==> config.mk <==
export PLATFORM = asap7
export DESIGN_NAME = param_alu
export DESIGN_NICKNAME = d
export VERILOG_FILES = /design/src/rtl/param_alu_pkg.sv /design/src/rtl/param_alu_mul.sv /design/src/rtl/param_alu.sv
export SDC_FILE = /design/constraint.sdc
export NUM_CORES = 1
export LEC_CHECK = 0
export BUFFER_PORTS_ARGS = -buffer_cell BUFx2_ASAP7_75t_R
export CORE_ASPECT_RATIO = 0.7
export CORE_UTILIZATION = 30
export CORNER = WC
export DETAILED_ROUTE_END_ITERATION = 10
export GPL_ROUTABILITY_DRIVEN = 0
export GPL_TIMING_DRIVEN = 0
export PLACE_DENSITY = 0.46
export SYNTH_ARGS = -nofsm -noshare
export SYNTH_HDL_FRONTEND = slang
export SYNTH_SLANG_ARGS = --single-unit
==> constraint.sdc <==
# times in ps, capacitances in fF
create_clock -name clk -period 2330 [get_ports clk]
set_input_delay 233 -clock clk [delete_from_list [all_inputs] [get_ports clk]]
set_output_delay 233 -clock clk [all_outputs]
set_load 0.5 [all_outputs]
==> src/rtl/param_alu_pkg.sv <==
// Shared definitions for param_alu: op codes, FR flag bit positions and the FSM state type.
// The MUL state exists only when ALU_MUL_EN is defined.
package param_alu_pkg;

  localparam logic [3:0] OP_ADD  = 4'b0000;
  localparam logic [3:0] OP_SUB  = 4'b1000;
  localparam logic [3:0] OP_SLL  = 4'b0001;
  localparam logic [3:0] OP_SLT  = 4'b0010;
  localparam logic [3:0] OP_SLTU = 4'b0011;
  localparam logic [3:0] OP_XOR  = 4'b0100;
  localparam logic [3:0] OP_SRL  = 4'b0101;
  localparam logic [3:0] OP_SRA  = 4'b1101;
  localparam logic [3:0] OP_OR   = 4'b0110;
  localparam logic [3:0] OP_AND  = 4'b0111;
  localparam logic [3:0] OP_MUL  = 4'b1001;

  localparam int FR_ZF = 3;
  localparam int FR_SF = 2;
  localparam int FR_OF = 1;
  localparam int FR_CF = 0;

`ifdef ALU_MUL_EN
  typedef enum logic [1:0] {S_IDLE = 2'd0, S_EXEC = 2'd1, S_MUL = 2'd2} alu_state_t;
`else
  typedef enum logic [1:0] {S_IDLE = 2'd0, S_EXEC = 2'd1} alu_state_t;
`endif

  function automatic logic [3:0] make_flags(input logic zf, input logic sf,
                                            input logic of, input logic cf);
    logic [3:0] f;
    f        = '0;
    f[FR_ZF] = zf;
    f[FR_SF] = sf;
    f[FR_OF] = of;
    f[FR_CF] = cf;
    return f;
  endfunction

endpackage

==> src/rtl/param_alu_mul.sv <==
// Iterative shift-add unsigned multiplier: the first partial product is folded into the
// start edge, so product/done appear WIDTH-1 cycles after start.
module param_alu_mul #(
  parameter int WIDTH = 32
) (
  input  logic               clk,
  input  logic               rst_n,
  input  logic               start,
  input  logic [WIDTH-1:0]   a,
  input  logic [WIDTH-1:0]   b,
  output logic               busy,
  output logic               done,
  output logic [2*WIDTH-1:0] product
);

  localparam int CW = $clog2(WIDTH);

  logic [2*WIDTH-1:0] mcand;
  logic [WIDTH-1:0]   mplier;
  logic [CW-1:0]      cnt;

  always_ff @(posedge clk or negedge rst_n) begin
    if (!rst_n) begin
      busy    <= 1'b0;
      done    <= 1'b0;
      product <= '0;
      mcand   <= '0;
      mplier  <= '0;
      cnt     <= '0;
    end else begin
      done <= 1'b0;
      if (start && !busy) begin
        product <= b[0] ? {{WIDTH{1'b0}}, a} : '0;
        mcand   <= {{(WIDTH-1){1'b0}}, a, 1'b0};
        mplier  <= b >> 1;
        cnt     <= CW'(WIDTH - 1);
        busy    <= 1'b1;
      end else if (busy) begin
        if (mplier[0]) product <= product + mcand;
        mcand  <= mcand << 1;
        mplier <= mplier >> 1;
        cnt    <= cnt - CW'(1);
        if (cnt == CW'(1)) begin
          busy <= 1'b0;
          done <= 1'b1;
        end
      end
    end
  end

endmodule

==> src/rtl/param_alu.sv <==
// Registered ALU with load-enabled A/B/OP registers and a start/done handshake.
// Define ALU_MUL_EN to build in the iterative MUL op (otherwise op 1001 is illegal).
module param_alu
  import param_alu_pkg::*;
#(
  parameter int WIDTH = 32
) (
  input  logic             clk,
  input  logic             rst_n,
  input  logic [WIDTH-1:0] din,
  input  logic [3:0]       op,
  input  logic             ld_a,
  input  logic             ld_b,
  input  logic             ld_op,
  input  logic             start,
  output logic             busy,
  output logic             done,
  output logic [WIDTH-1:0] F,
  output logic [3:0]       FR,
  output alu_state_t       dbg_state
);

  // Handshake: start is accepted only on an edge where the FSM is IDLE; done pulses for
  // exactly one cycle as F/FR take their new value; busy covers the whole MUL run.

  localparam int SHW = $clog2(WIDTH);
  localparam int MSB = WIDTH - 1;

  alu_state_t       state, state_nxt;
  logic [WIDTH-1:0] a_q, b_q;
  logic [3:0]       op_q;
  logic [WIDTH-1:0] res_q;
  logic [3:0]       flg_q;

  logic [WIDTH:0]   sum_ext;
  logic [WIDTH-1:0] diff;
  logic [SHW-1:0]   shamt;
  logic [WIDTH-1:0] alu_res;
  logic             alu_of, alu_cf;
  logic [3:0]       alu_flg;
  logic             accept;

  assign sum_ext   = {1'b0, a_q} + {1'b0, b_q};
  assign diff      = a_q - b_q;
  assign shamt     = b_q[SHW-1:0];
  assign accept    = (state == S_IDLE) && start;
  assign dbg_state = state;

  always_comb begin
    alu_res = '0;
    alu_of  = 1'b0;
    alu_cf  = 1'b0;
    case (op_q)
      OP_ADD: begin
        alu_res = sum_ext[MSB:0];
        alu_cf  = sum_ext[WIDTH];
        alu_of  = (a_q[MSB] == b_q[MSB]) && (sum_ext[MSB] != a_q[MSB]);
      end
      OP_SUB: begin
        alu_res = diff;
        alu_cf  = a_q < b_q;
        alu_of  = (a_q[MSB] != b_q[MSB]) && (diff[MSB] != a_q[MSB]);
      end
      OP_SLL:  alu_res = a_q << shamt;
      OP_SLT:  alu_res = {{(WIDTH-1){1'b0}}, $signed(a_q) < $signed(b_q)};
      OP_SLTU: alu_res = {{(WIDTH-1){1'b0}}, a_q < b_q};
      OP_XOR:  alu_res = a_q ^ b_q;
      OP_SRL:  alu_res = a_q >> shamt;
      OP_SRA:  alu_res = $unsigned($signed(a_q) >>> shamt);
      OP_OR:   alu_res = a_q | b_q;
      OP_AND:  alu_res = a_q & b_q;
      default: alu_res = '0;
    endcase
  end

  assign alu_flg = make_flags(alu_res == '0, alu_res[MSB], alu_of, alu_cf);

`ifdef ALU_MUL_EN
  logic               mul_start, mul_busy, mul_done;
  logic [2*WIDTH-1:0] mul_prod;
  logic [3:0]         mul_flg;

  assign mul_start = accept && (op_q == OP_MUL);
  assign busy      = (state == S_MUL);
  assign mul_flg   = make_flags(mul_prod[MSB:0] == '0, mul_prod[MSB],
                                |mul_prod[2*WIDTH-1:WIDTH], 1'b0);

  param_alu_mul #(.WIDTH(WIDTH)) u_mul (
    .clk     (clk),
    .rst_n   (rst_n),
    .start   (mul_start),
    .a       (a_q),
    .b       (b_q),
    .busy    (mul_busy),
    .done    (mul_done),
    .product (mul_prod)
  );
`else
  assign busy = 1'b0;
`endif

  always_ff @(posedge clk or negedge rst_n) begin
    if (!rst_n) state <= S_IDLE;
    else        state <= state_nxt;
  end

  always_comb begin
    state_nxt = state;
    case (state)
      S_IDLE: begin
        if (start) begin
          state_nxt = S_EXEC;
`ifdef ALU_MUL_EN
          if (op_q == OP_MUL) state_nxt = S_MUL;
`endif
        end
      end
      S_EXEC: state_nxt = S_IDLE;
`ifdef ALU_MUL_EN
      S_MUL: if (!mul_busy) state_nxt = S_IDLE;
`endif
      default: state_nxt = S_IDLE;
    endcase
  end

  // Result is snapshotted on the accepting edge so loads on that same edge cannot leak in.
  always_ff @(posedge clk or negedge rst_n) begin
    if (!rst_n) begin
      a_q   <= '0;
      b_q   <= '0;
      op_q  <= '0;
      res_q <= '0;
      flg_q <= '0;
      F     <= '0;
      FR    <= '0;
      done  <= 1'b0;
    end else begin
      done <= 1'b0;
      if (!busy) begin
        if (ld_a)  a_q  <= din;
        if (ld_b)  b_q  <= din;
        if (ld_op) op_q <= op;
      end
      if (accept) begin
        res_q <= alu_res;
        flg_q <= alu_flg;
      end
      if (state == S_EXEC) begin
        F    <= res_q;
        FR   <= flg_q;
        done <= 1'b1;
      end
`ifdef ALU_MUL_EN
      if ((state == S_MUL) && mul_done) begin
        F    <= mul_prod[MSB:0];
        FR   <= mul_flg;
        done <= 1'b1;
      end
`endif
    end
  end

endmodule

# Word-level counts from Yosys, hierarchy flattened
# Cells that the tools add are included.
# word_totals
elab_cells,46
register_bits,143
out_inout_bits,40
# classes
add_sub_neg,2
shifts,3
order_cmp,2
bitwise,3
mux,6
reduce_logical,6
n_eq_ne,15
# op_table
op,n
$pmux W32 S10,1
$lt A32 B32 Y1,2
$add A32 B32 Y33,1
$and A32 B32 Y32,1
$logic_not A32 Y1,1
$or A32 B32 Y32,1
$shl A32 B5 Y32,1
$shr A32 B5 Y32,1
$sshr A32 B5 Y32,1
$sub A32 B32 Y32,1
$xor A32 B32 Y32,1
$eq A4 B3 Y1 const B,4
$eq A4 B2 Y1 const B,2
$eq A4 B4 Y1 const B,2
$eq A4 B1 Y1 const B,1
$logic_not A4 Y1,1
$mux W2,2
$pmux W1 S2,2
$logic_and A1 B1 Y1,3
$ne A1 B1 Y1,3
$eq A2 B1 Y1 const B,1
$logic_not A2 Y1,1
$ne A2 B2 Y1 const B,1
$eq A1 B1 Y1,1
$mux W1,1

# Longest topological paths before layout
# Gate-level depths: netlist (run 1).
# logic_depth
depth_word,4
mapped_depth,21
depth_no_buf,17

# Worst setup path after synthesis (run 1)
# No wires, ideal clock.
# synth_timing
path_type,register to register
start,register b_q[0]
end,register flg_q[3]
arrival_time_ps,984.6
path_stages_with_launch,21
synth_period_minus_slack_ps,1017.5
n_path_buf,6
setup_time_ps,33.0
setup_slack_ps,1312.5
cell_sequence,DFFASRHQNx1 BUFx3 BUFx2 BUFx3 BUFx2 BUFx2 NOR2x1 FAx1 MAJx2 MAJx2 OA22x2 AO221x1 AOI221x1 OA211x2 AND5x1 AND5x1 AND5x1 AND4x1 AND4x1 AO32x1 BUFx3
# synth_between
elab_chain_len,3
elab_cells_between_ends,12
cone_classes,2 x add/sub; 2 x order compare; 3 x shift; 1 x mux; 3 x bitwise; 1 x reduce/logical
# synth_rtl
element,line_no,rtl
from (decl),param_alu.sv:30,"logic [WIDTH-1:0] a_q, b_q;"
from (signal assigned),param_alu.sv:141,if (ld_b) b_q <= din;
$sub A32 B32 Y32 (tied with other cells),param_alu.sv:44,assign diff = a_q - b_q;
$pmux W32 S10 *,param_alu.sv:53,case (op_q)
$logic_not A32 Y1 *,param_alu.sv:76,"assign alu_flg = make_flags(alu_res == '0, alu_res[MSB], alu_of, alu_cf);"
to (signal assigned),param_alu.sv:146,flg_q <= alu_flg;
to (decl),param_alu.sv:33,logic [3:0] flg_q;
# Mark *: on every way between the ends. The rest lies on a longest branch, timed or not.
# A chain may end at the register's enable or synchronous reset.

# Worst setup path after layout (run 1)
# Ends and elaborated chain as after synthesis.

==> results.json, run 1 <==
{
  "yosys.area.top_type": "DFFASRHQNx1",
  "vdd_drop_max_mv": 0.4085,
  "drt_iter0_drc": 462,
  "p_sw_share_pct": 41.06,
  "pwr-share-comb_pct": 53.7,
  "seqPwrFrac_pct": 21.6,
  "die_y_microns": 25.67,
  "crit_fanout": 10,
  "reg2reg_from": "b_q[0]$_DFFE_PN0P_",
  "ios": 82,
  "post_drt_via_cell_ratio": 9.178,
  "diodes": 0,
  "grt_start_max_net_pins": 46,
  "firstDrtPassIters": 5,
  "post_drt_wl_per_cell_microns": 4.048,
  "start_util_pct": 30.29,
  "power.internal_uw": 176.8,
  "p_per_area_nw_per_um2": 1142,
  "dieArea_sq_um": 919.3,
  "yosysMostFrequentCell": "AO21x1",
  "arrival_ps": 1337,
  "drc": 0,
  "ys_seq_area_share_pct": 22.10,
  "finClkSkew_ps": 18.79,
  "slew_violations": 0,
  "startpoint": "b_q[0]$_DFFE_PN0P_",
  "fp.dieW_microns": 35.81,
  "drive_gt1_share_pct": 43.28,
  "synth_area_sq_um": 240.1,
  "core_area_sq_um": 792.8,
  "grt_pass1_wl_mm": 13.65,
  "p_switching_uw": 125.0,
  "ctsLongestPathBuffers": 2,
  "yosysWarnings": 1,
  "power_leakage_uw": 2.671,
  "yosys-top-cells-area": "DFFASRHQNx1 22%, OA211x2 8.4%, AO21x1 6.5%, OA21x2 6.4%, BUFx2 5.2%",
  "ys.flop_type": "DFFASRHQNx1",
  "clock_sinks": 140,
  "worstHoldPathType": "reg2reg",
  "dpl.hpwl_mm": 8.044,
  "via_count": 22843,
  "htreeDepth": 4,
  "ant_nets": 0,
  "finalCritPeriodShare_pct": 53.52,
  "cts_resized": 0,
  "portBuffers": 76,
  "ys_seq_elements": 140,
  "critPathCaptureType": "flip-flop",
  "setup_viol": 0,
  "design_area_sq_um": 266.7,
  "crit_type": "reg2reg",
  "reg2reg_to": "flg_q[3]$_DFFE_PN0P_",
  "ys_async_sr_fraction_pct": 100.0,
  "rsz0062_at_grt": "false",
  "hold_violations": 0,
  "tightest_slew_ps": 158.8,
  "status": "finished clean",
  "std_cell_rows": 87,
  "cts_buffers": 17,
  "setup_tns_ps": 0,
  "nNetsFinal": 2303,
  "avgSynthCellArea_sq_um": 0.1189,
  "power.clock.fraction_pct": 24.7,
  "clk_pin_slew_ps": 21,
  "grt_pass1_vias": 18977,
  "reg2reg_depth": 20,
  "cp.required_ps": 2420,
  "finalCriticalPeriod_ps": 1247,
  "clk_latency_ps": 133,
  "cts_tree": "built",
  "routed_wl_mm": 10.08,
  "synthToLayoutAreaGrowth_pct": 11.09,
  "track_usage_pct": 12.78,
  "slew_headroom_pct": 50.37,
  "synthTopCellsByCount": "178 x AO21x1, 172 x BUFx2, 172 x OA211x2",
  "num-fill-cells": 4009,
  "cp-endpoint": "flg_q[3]$_DFFE_PN0P_",
  "placed_area_sq_um": 259.3,
  "overflow": 0,
  "drv_cap": 0,
  "cts_root_buffer": "BUFx8",
  "cts_setup_buffers": 0,
  "synthCells": 2020,
  "holdBufCountCts": 0,
  "synth.top_cell.area_share_pct": 22.10,
  "cp-start-kind": "flip-flop",
  "reg2reg_slack_ps": 1083,
  "fmax_ghz": 0.8018,
  "ys_types": 48
}
## cells by family after synthesis
logic type / Yosys count / share of synthesized area [%]
AND/OR/NAND/NOR: 690 / 25.75
XOR/XNOR: 54 / 3.631
AO/OA/AOI/OAI: 789 / 38.33
adder cells (fa/ha/maj): 32 / 1.840
other: 2 / 0.03643
buffers and inverters: 313 / 8.313
flip-flops: 140 / 22.10
## worst min-delay path by stage
stage	startpoint	end	slack, ps	cells after the start
after detailed placement	res_q[10]$_DFFE_PN0P_	res_q[10]$_DFFE_PN0P_	87	1
after floorplan	res_q[5]$_DFFE_PN0P_	res_q[5]$_DFFE_PN0P_	82	1
after CTS	res_q[10]$_DFFE_PN0P_	res_q[10]$_DFFE_PN0P_	87	1
after global placement	res_q[10]$_DFFE_PN0P_	res_q[10]$_DFFE_PN0P_	87	1
final	res_q[10]$_DFFE_PN0P_	res_q[10]$_DFFE_PN0P_	87	1
after global routing	res_q[10]$_DFFE_PN0P_	res_q[10]$_DFFE_PN0P_	90	1
## cell type report
cell class / count / area (sq um) / area share [%]
multi-input combinational: 1565 / 167.0 / 62.61
sequential: 140 / 53.07 / 19.90
buffer: 196 / 14.81 / 5.554
timing repair buffer: 79 / 6.692 / 2.509
tap: 218 / 6.357 / 2.383
tie: 142 / 6.211 / 2.329
clock buffer: 20 / 5.788 / 2.170
inverter: 117 / 5.147 / 1.930
clock inverter: 12 / 1.662 / 0.6232
## power groups by stage
stage,registers (uW),logic (uW),clock network [uW]
2_1_floorplan,65.6,126,0
3_3_place_gp,67.1,159,0
3_5_place_dp,66.8,160,0
4_1_cts,65.9,160,76.2
5_1_grt,66.4,168,78.4
6_report,65.8,164,75.2
## metrics by stage
stage                     power, uW  std cells  hold WS, ps  utilization [%]  worst slack (ps)
final                         304.5       2489        86.85            33.64              1083
after global routing          313.0       2489        89.88            33.64              1083
after CTS                     302.3       2489        87.40            33.64              1116
after detailed placement      226.7       2457        87.46            32.70              1116
after global placement        226.5       2454        87.18            32.56              1109
after floorplan               191.7       2160        82.19                -              1312
## per-layer routing
| layer | global-route usage (%) | vias up | wire length [microns] |
|---|---|---|---|
| M7 | 0 | - | 0 |
| M6 | 0 | 0 | 7 |
| M5 | 2.250 | 8 | 241 |
| M1 | - | 7640 | - |
| M2 | 31.56 | 13006 | 4043 |
| M3 | 21.34 | 1989 | 4073 |
| M4 | 8.161 | 200 | 1711 |
## worst max-delay path, cell delays in order, from the launching register on
cell,delay [ps]
DFFASRHQNx1,79
BUFx3,46
BUFx2,75
BUFx3,70
BUFx2,72
BUFx2,81
NOR2x1,48
FAx1,74
MAJx2,57
MAJx2,45
OA22x2,43
AO221x1,52
OA221x2,35
OA211x2,49
AND5x1,66
AND5x1,64
AND5x1,69
AND4x1,58
AND4x1,54
AO32x1,39
BUFx3,26
## cell usage in the layout, fill, tap and decap left out, types with 20 or more instances in the layout
cell type / count
OA21x2: 150
AOI21x1: 53
XNOR2x2: 39
OR4x1: 24
AND2x2: 117
NOR2x1: 114
OR2x2: 112
AO32x1: 23
NAND2x1: 131
OAI21x1: 37
TIEHIx1: 140
BUFx3: 20
AND4x1: 23
OA211x2: 172
MAJx2: 29
AO22x1: 50
AO21x1: 178
DFFASRHQNx1: 140
AND3x1: 49
OR3x1: 102
BUFx2: 248
INVx1: 115
## registers in the layout, indices dropped and copies added, names as in the netlist
signal     flops
done           1
flg_q          4
FR             4
b_q           32
a_q           32
F             31
dbg_state      1
op_q           4
res_q         31
Note: power is estimated with default switching activity, not from simulation.
==> run 2, diff against run 1 <==
- ABC_AREA: default -> 1
- clock period: 2330 -> 1260 ps (I/O delays scaled with it)
==> run 2 against run 1 <==
Against the previous run: combinational power is 88% higher; utilization down 0.38 points; via count up 2.8%; critical path depth is the same; worst hold slack got worse by 58 ps; sequential power is 75% higher; sequential share of layout area shrank 1.9 points; sequential cell count did not move; synthesized cell count rose by 19%; clock skew down 7.6 ps; design area increased by 11%; register-to-register slack got worse by 750 ps.
==> results.json, run 2 <==
{
  "ys_async_sr_fraction_pct": 100.0,
  "finalNonFillerCells": 2888,
  "cp-start-kind": "flip-flop",
  "synthCells": 2406,
  "fmax_ghz": 1.078,
  "htreeDepth": 4,
  "rsz0062_at_grt": "false",
  "worstHoldPathType": "in2async",
  "reg_top3": "a_q: 32 flops, b_q: 32 flops",
  "reg2reg_depth": 20,
  "setup_viol": 0,
  "yosys-top-cells-area": "DFFASRHQNx1 20%, OAI21x1 12%, AOI21x1 12%, NOR2x1 11%, NAND2x1 9.8%",
  "dpl.hpwl_mm": 8.554,
  "drive_gt1_share_pct": 20.32,
  "cts_buffers": 17,
  "crit_type": "reg2reg",
  "yosysMostFrequentCell": "NOR2x1",
  "synth_compound_area_share_pct": 35.42,
  "place_inst": 2855,
  "synth_simple_gate_area_share_pct": 32.03,
  "cts_tree": "built",
  "start_util_pct": 30.30,
  "crit_fanout": 10,
  "p_per_area_nw_per_um2": 1891,
  "yosysWarnings": 1,
  "avgSynthCellArea_sq_um": 0.1117,
  "ys.flop_type": "DFFASRHQNx1",
  "layout_commonest_cell": "NOR2x1",
  "ant_nets": 0,
  "ys_seq_area_share_pct": 19.76,
  "status": "finished clean",
  "firstDrtPassIters": 6,
  "ios": 82,
  "ys_seq_elements": 140,
  "drc": 0,
  "synth_area_sq_um": 268.6,
  "finalCritPeriodShare_pct": 73.65,
  "arrival_ps": 1038,
  "portBuffers": 76,
  "synth-xor-area-share_pct": 2.692,
  "synth.top_cell.area_share_pct": 19.76,
  "setup_slack_ps": 332.0,
  "routed_wl_mm": 10.06,
  "drv_cap": 0,
  "yosys.area.top_type": "DFFASRHQNx1",
  "cts_root_buffer": "BUFx8",
  "grt_pass1_wl_mm": 13.74,
  "power_leakage_uw": 2.997,
  "ys_types": 43,
  "diodes": 0,
  "critPathCaptureType": "flip-flop",
  "tightest_slew_ps": 223.4,
  "synth-adder-area-share_pct": 0.7653,
  "clk_latency_ps": 126,
  "core_area_sq_um": 886.6,
  "slew_violations": 0,
  "cp.required_ps": 1370,
  "clk_pin_slew_ps": 19,
  "slew_headroom_pct": 30.18,
  "post_drt_wl_per_cell_microns": 3.483,
  "setup_tns_ps": 0,
  "final_cell_mix": "350 x NOR2x1, 301 x NAND2x1, 282 x OAI21x1",
  "post-place-ws_ps": 338.8,
  "hold_violations": 0,
  "via_count": 23472,
  "drt_iter0_drc": 284,
  "finalCriticalPeriod_ps": 928.0,
  "cts_setup_buffers": 0,
  "synthToLayoutAreaGrowth_pct": 9.791,
  "track_usage_pct": 11.64,
  "nNetsFinal": 2689,
  "die_y_microns": 27.04,
  "clock_sinks": 140,
  "hold_slack_ps": 28.75,
  "synth_comb_area_leader": "compound AO/OA/AOI/OAI gates",
  "vdd_drop_max_mv": 1.007,
  "overflow": 0,
  "fin_util_pct": 33.26,
  "synthTopCellsByCount": "350 x NOR2x1, 301 x NAND2x1, 282 x OAI21x1",
  "post_drt_via_cell_ratio": 8.127,
  "grt_start_max_net_pins": 55,
  "ctsLongestPathBuffers": 2,
  "dieArea_sq_um": 1021,
  "finClkSkew_ps": 11.18,
  "grt_pass1_vias": 19385,
  "std_cell_rows": 92,
  "fp.dieW_microns": 37.77
}
-- run 2: cell types whose count changed after synthesis, sizes merged, moves of 24 or more --
cell and change:
OR4 -24, XNOR2 -28, NOR2 +248, NAND3 +39, AOI21 +218, OA211 -172
OR2 -103, NAND2 +181, OAI21 +245, OA21 -80, INV +166, OR3 -82
BUF -52, AO22 -41
-- run 2: cells by family (layout without fill, tap and decap cells) --
| logic type | after synthesis | in the layout |
|---|---|---|
| buffers and inverters | 427 | 538 |
| XOR/XNOR | 45 | 45 |
| flip-flops | 140 | 140 |
| AO/OA/AOI/OAI | 859 | 859 |
| AND/OR/NAND/NOR | 919 | 919 |
| adder cells (fa/ha/maj) | 14 | 14 |
| other | 2 | 142 |
-- run 2: power breakdown --
part	leakage [uW]	switching (uW)	internal, uW
Sequential	0.323	11.0	104
Combinational	2.53	200	107
Clock	0.143	49.2	83.7
Total	3.00	260	295
-- run 2: worst paths after layout --
check	startpoint	to	slack, ps
setup reg to reg	b_q[1]$_DFFE_PN0P_	flg_q[3]$_DFFE_PN0P_	332
hold / removal	rst_n	done$_DFF_PN0_	29
hold reg to reg	res_q[6]$_DFFE_PN0P_	res_q[6]$_DFFE_PN0P_	85
setup / recovery	b_q[1]$_DFFE_PN0P_	flg_q[3]$_DFFE_PN0P_	332
max in group asynchronous	rst_n	b_q[27]$_DFFE_PN0P_	1050
min in group clk	din[22]	b_q[22]$_DFFE_PN0P_	30
-- run 2: through the flow --
step | total power, uW | instance area (sq um)
finish | 557.8 | 294.9
detailed placement | 422.1 | 288.0
floorplan | 359.6 | 274.8
global route | 578.1 | 294.9
global placement | 420.9 | 287.0
CTS | 556.8 | 294.9
-- run 2: metal layers --
layer	GRT usage, %	part of all wire, %	vias to the layer above	wire length, microns
M4	7.089	15	163	1552
M7	0	0	-	0
M1	-	-	8175	-
M3	18.48	39	1785	3948
M5	1.770	1.6	19	165
M6	0.3847	0.48	0	48
M2	30.12	43	13330	4344
-- run 2: what timing repair did --
item                                   4_1_cts  5_1_grt
hold buffers                                 0        1
endpoints found under the hold margin        0        2
gates resized for setup                      0        0
-- run 2: final cells by class --
| type | instances | area [sq um] |
|---|---|---|
| fill | 4514 | 591.7 |
| multi-input combinational | 1837 | 190.5 |
| sequential | 140 | 53.07 |
| inverter | 283 | 12.79 |
| buffer | 144 | 12.20 |
| tap | 231 | 6.736 |
| timing repair buffer | 79 | 6.561 |
| tie | 142 | 6.211 |
| clock buffer | 24 | 6.182 |
| clock inverter | 8 | 0.6998 |
-- run 2: worst max-delay path, cell delays in order (launching register included) --
cell         delay, ps
DFFASRHQNx1         95
BUFx3               60
NAND2x1             40
INVx1               29
OAI21x1             24
AOI21x1             37
AOI21x1             56
NOR2x2              39
OAI21x1             48
AOI21x1             44
AOI21x1             64
FAx1                68
OR3x1               57
OA21x2              28
AND3x1              32
NAND3x1             41
AOI21x1             32
NAND3x1             34
NOR2x1              29
NAND3x1             28
OAI21x1             17
==> run 3, diff against run 2 <==
- PLACE_DENSITY: 0.46 -> 0.47
- clock period: 1260 -> 770 ps (I/O delays scaled with it)
==> run 3 against run 2 <==
Against the previous run: clock skew down 1.3 ps; sequential cell count unchanged; final cell count up 4.1%; worst setup slack worse by 360 ps; largest power group unchanged; the run now ends with negative setup slack unresolved.
==> results.json, run 3 (synthesis gave the netlist of run 2 again) <==
{
  "routed_wl_mm": 10.22,
  "dieArea_sq_um": 1021,
  "num-fill-cells": 4542,
  "start_util_pct": 30.30,
  "nNetsFinal": 2806,
  "cts_tree": "built",
  "setup_tns_ps": -59.47,
  "cts_root_buffer": "BUFx8",
  "arrival_ps": 888,
  "rsz0062_at_grt": "true",
  "p_per_area_nw_per_um2": 3063,
  "grt_pass1_wl_mm": 14.02,
  "drc": 0,
  "tightest_slew_ps": 211.4,
  "fp.dieW_microns": 37.77,
  "critPathCaptureType": "flip-flop",
  "slew_violations": 0,
  "layout_commonest_cell": "NOR2x1",
  "ios": 82,
  "setup_viol": 2,
  "cp.required_ps": 857,
  "drt-m2-wl_mm": 4.352,
  "drive_gt1_share_pct": 24.33,
  "ant_nets": 0,
  "crit_type": "reg2reg",
  "fmax_ghz": 1.249,
  "reg2reg_from": "a_q[16]$_DFFE_PN0P_",
  "diodes": 0,
  "std_cell_rows": 92,
  "finClkSkew_ps": 9.865,
  "crit_chain": "BUFx6f > XNOR2x2 > BUFx2 > AOI21x1 > OAI21x1 > AO21x1 > NOR2x1 > AOI21x1 > AOI21x1 > FAx1 > AOI22x1 > AND3x1 > AND3x1 > OAI21x1 > NOR3x1 > NAND3x1 > OAI21x1",
  "post_drt_via_cell_ratio": 8.016,
  "power_leakage_uw": 3.132,
  "clk_latency_ps": 125,
  "final_cell_mix": "346 x NOR2x1, 299 x NAND2x1, 282 x OAI21x1",
  "vdd_drop_max_mv": 1.592,
  "synthToLayoutAreaGrowth_pct": 13.32,
  "slew_headroom_pct": 33.95,
  "worstHoldPathType": "in2async",
  "die_y_microns": 27.04,
  "portBuffers": 76,
  "setup_slack_ps": -30.91,
  "track_usage_pct": 11.85,
  "grt_pass1_vias": 20029,
  "cpPeakStageDelay_ps": 106,
  "overflow": 0,
  "crit_fanout": 6,
  "worst_path_max_delay_cell": "FAx1",
  "reg_top3": "a_q: 32 flops, b_q: 32 flops",
  "dpl.hpwl_mm": 8.557,
  "finalCritPeriodShare_pct": 104.0,
  "via_count": 24087,
  "post_drt_wl_per_cell_microns": 3.402,
  "cts_buffers": 17,
  "finalCriticalPeriod_ps": 800.9,
  "cp_num_buf_inv": 2,
  "grt_start_max_net_pins": 52,
  "reg2reg_to": "flg_q[3]$_DFFE_PN0P_",
  "wl_m4_mm": 1.548,
  "htreeDepth": 4,
  "post-place-ws_ps": -150.2,
  "clock_sinks": 140,
  "clk_pin_slew_ps": 19,
  "drv_cap": 0,
  "failed_checks": "negative setup slack",
  "drt_iter0_drc": 424,
  "core_area_sq_um": 886.6,
  "m3_length_mm": 4.139,
  "reg2reg_slack_ps": -31,
  "cp-start-kind": "flip-flop",
  "status": "finished with violations",
  "hold_violations": 0,
  "firstDrtPassIters": 4,
  "ctsLongestPathBuffers": 2,
  "cp_top_family": "compound AO/OA/AOI/OAI gates",
  "reg2reg_depth": 17
}
run 3: timing repair:
item | in CTS | in global routing
setup endpoints to repair | 15 | 5
hold buffers | 56 | 0
hold endpoints to repair | 111 | 0
setup buffers | 38 | 26
pin swaps | 30 | 16
run 3: metrics by stage:
| stage | hold slack (ps) | utilization, % | power [uW] | area, sq um | instances |
|---|---|---|---|---|---|
| finish | 9.121 | 34.34 | 932.6 | 304.4 | 3005 |
| global route | 0.9115 | 34.34 | 964.7 | 304.4 | 3005 |
| CTS | 0.1698 | 34.09 | 924.7 | 302.3 | 2980 |
| detailed placement | 86.00 | 32.48 | 688.5 | 288.0 | 2855 |
| global placement | 85.24 | 32.37 | 686.4 | 287.0 | 2853 |
| floorplan | 48.75 | - | 586.8 | 274.8 | 2546 |
run 3: cell type report:
| cell class | count | area, sq um | area share (%) |
|---|---|---|---|
| inverter | 283 | 12.99 | 4.267 |
| sequential | 140 | 53.07 | 17.43 |
| timing repair buffer | 198 | 15.54 | 5.105 |
| buffer | 142 | 12.06 | 3.961 |
| multi-input combinational | 1837 | 190.9 | 62.69 |
| tie | 142 | 6.211 | 2.040 |
| clock inverter | 8 | 0.6853 | 0.2251 |
| tap | 231 | 6.736 | 2.213 |
| clock buffer | 24 | 6.284 | 2.064 |
run 3: tightest hold or removal path, stage by stage:
cell and delay (ps):
BUFx2 21, BUFx6f 28, BUFx24 40
run 3: worst max-delay path by stage:
stage,start,to,cells after the start
floorplan,b_q[4]$_DFFE_PN0P_,flg_q[3]$_DFFE_PN0P_,18
CTS,b_q[4]$_DFFE_PN0P_,flg_q[3]$_DFFE_PN0P_,20
detailed placement,b_q[1]$_DFFE_PN0P_,flg_q[3]$_DFFE_PN0P_,20
global placement,b_q[1]$_DFFE_PN0P_,flg_q[3]$_DFFE_PN0P_,20
global route,b_q[1]$_DFFE_PN0P_,flg_q[3]$_DFFE_PN0P_,17
finish,a_q[16]$_DFFE_PN0P_,flg_q[3]$_DFFE_PN0P_,17
run 3: layer usage:
layer	share of wire, %	global-route usage (%)
M4	15	6.504
M6	0.43	0.4028
M5	1.3	1.473
M2	43	30.65
M7	0	0
M3	40	19.64
run 3: report_power, final:
group	switching (uW)	leakage [uW]	internal, uW
Combinational	334	2.66	188
Sequential	16.4	0.323	171
Clock	80.5	0.145	139
Total	431	3.13	498
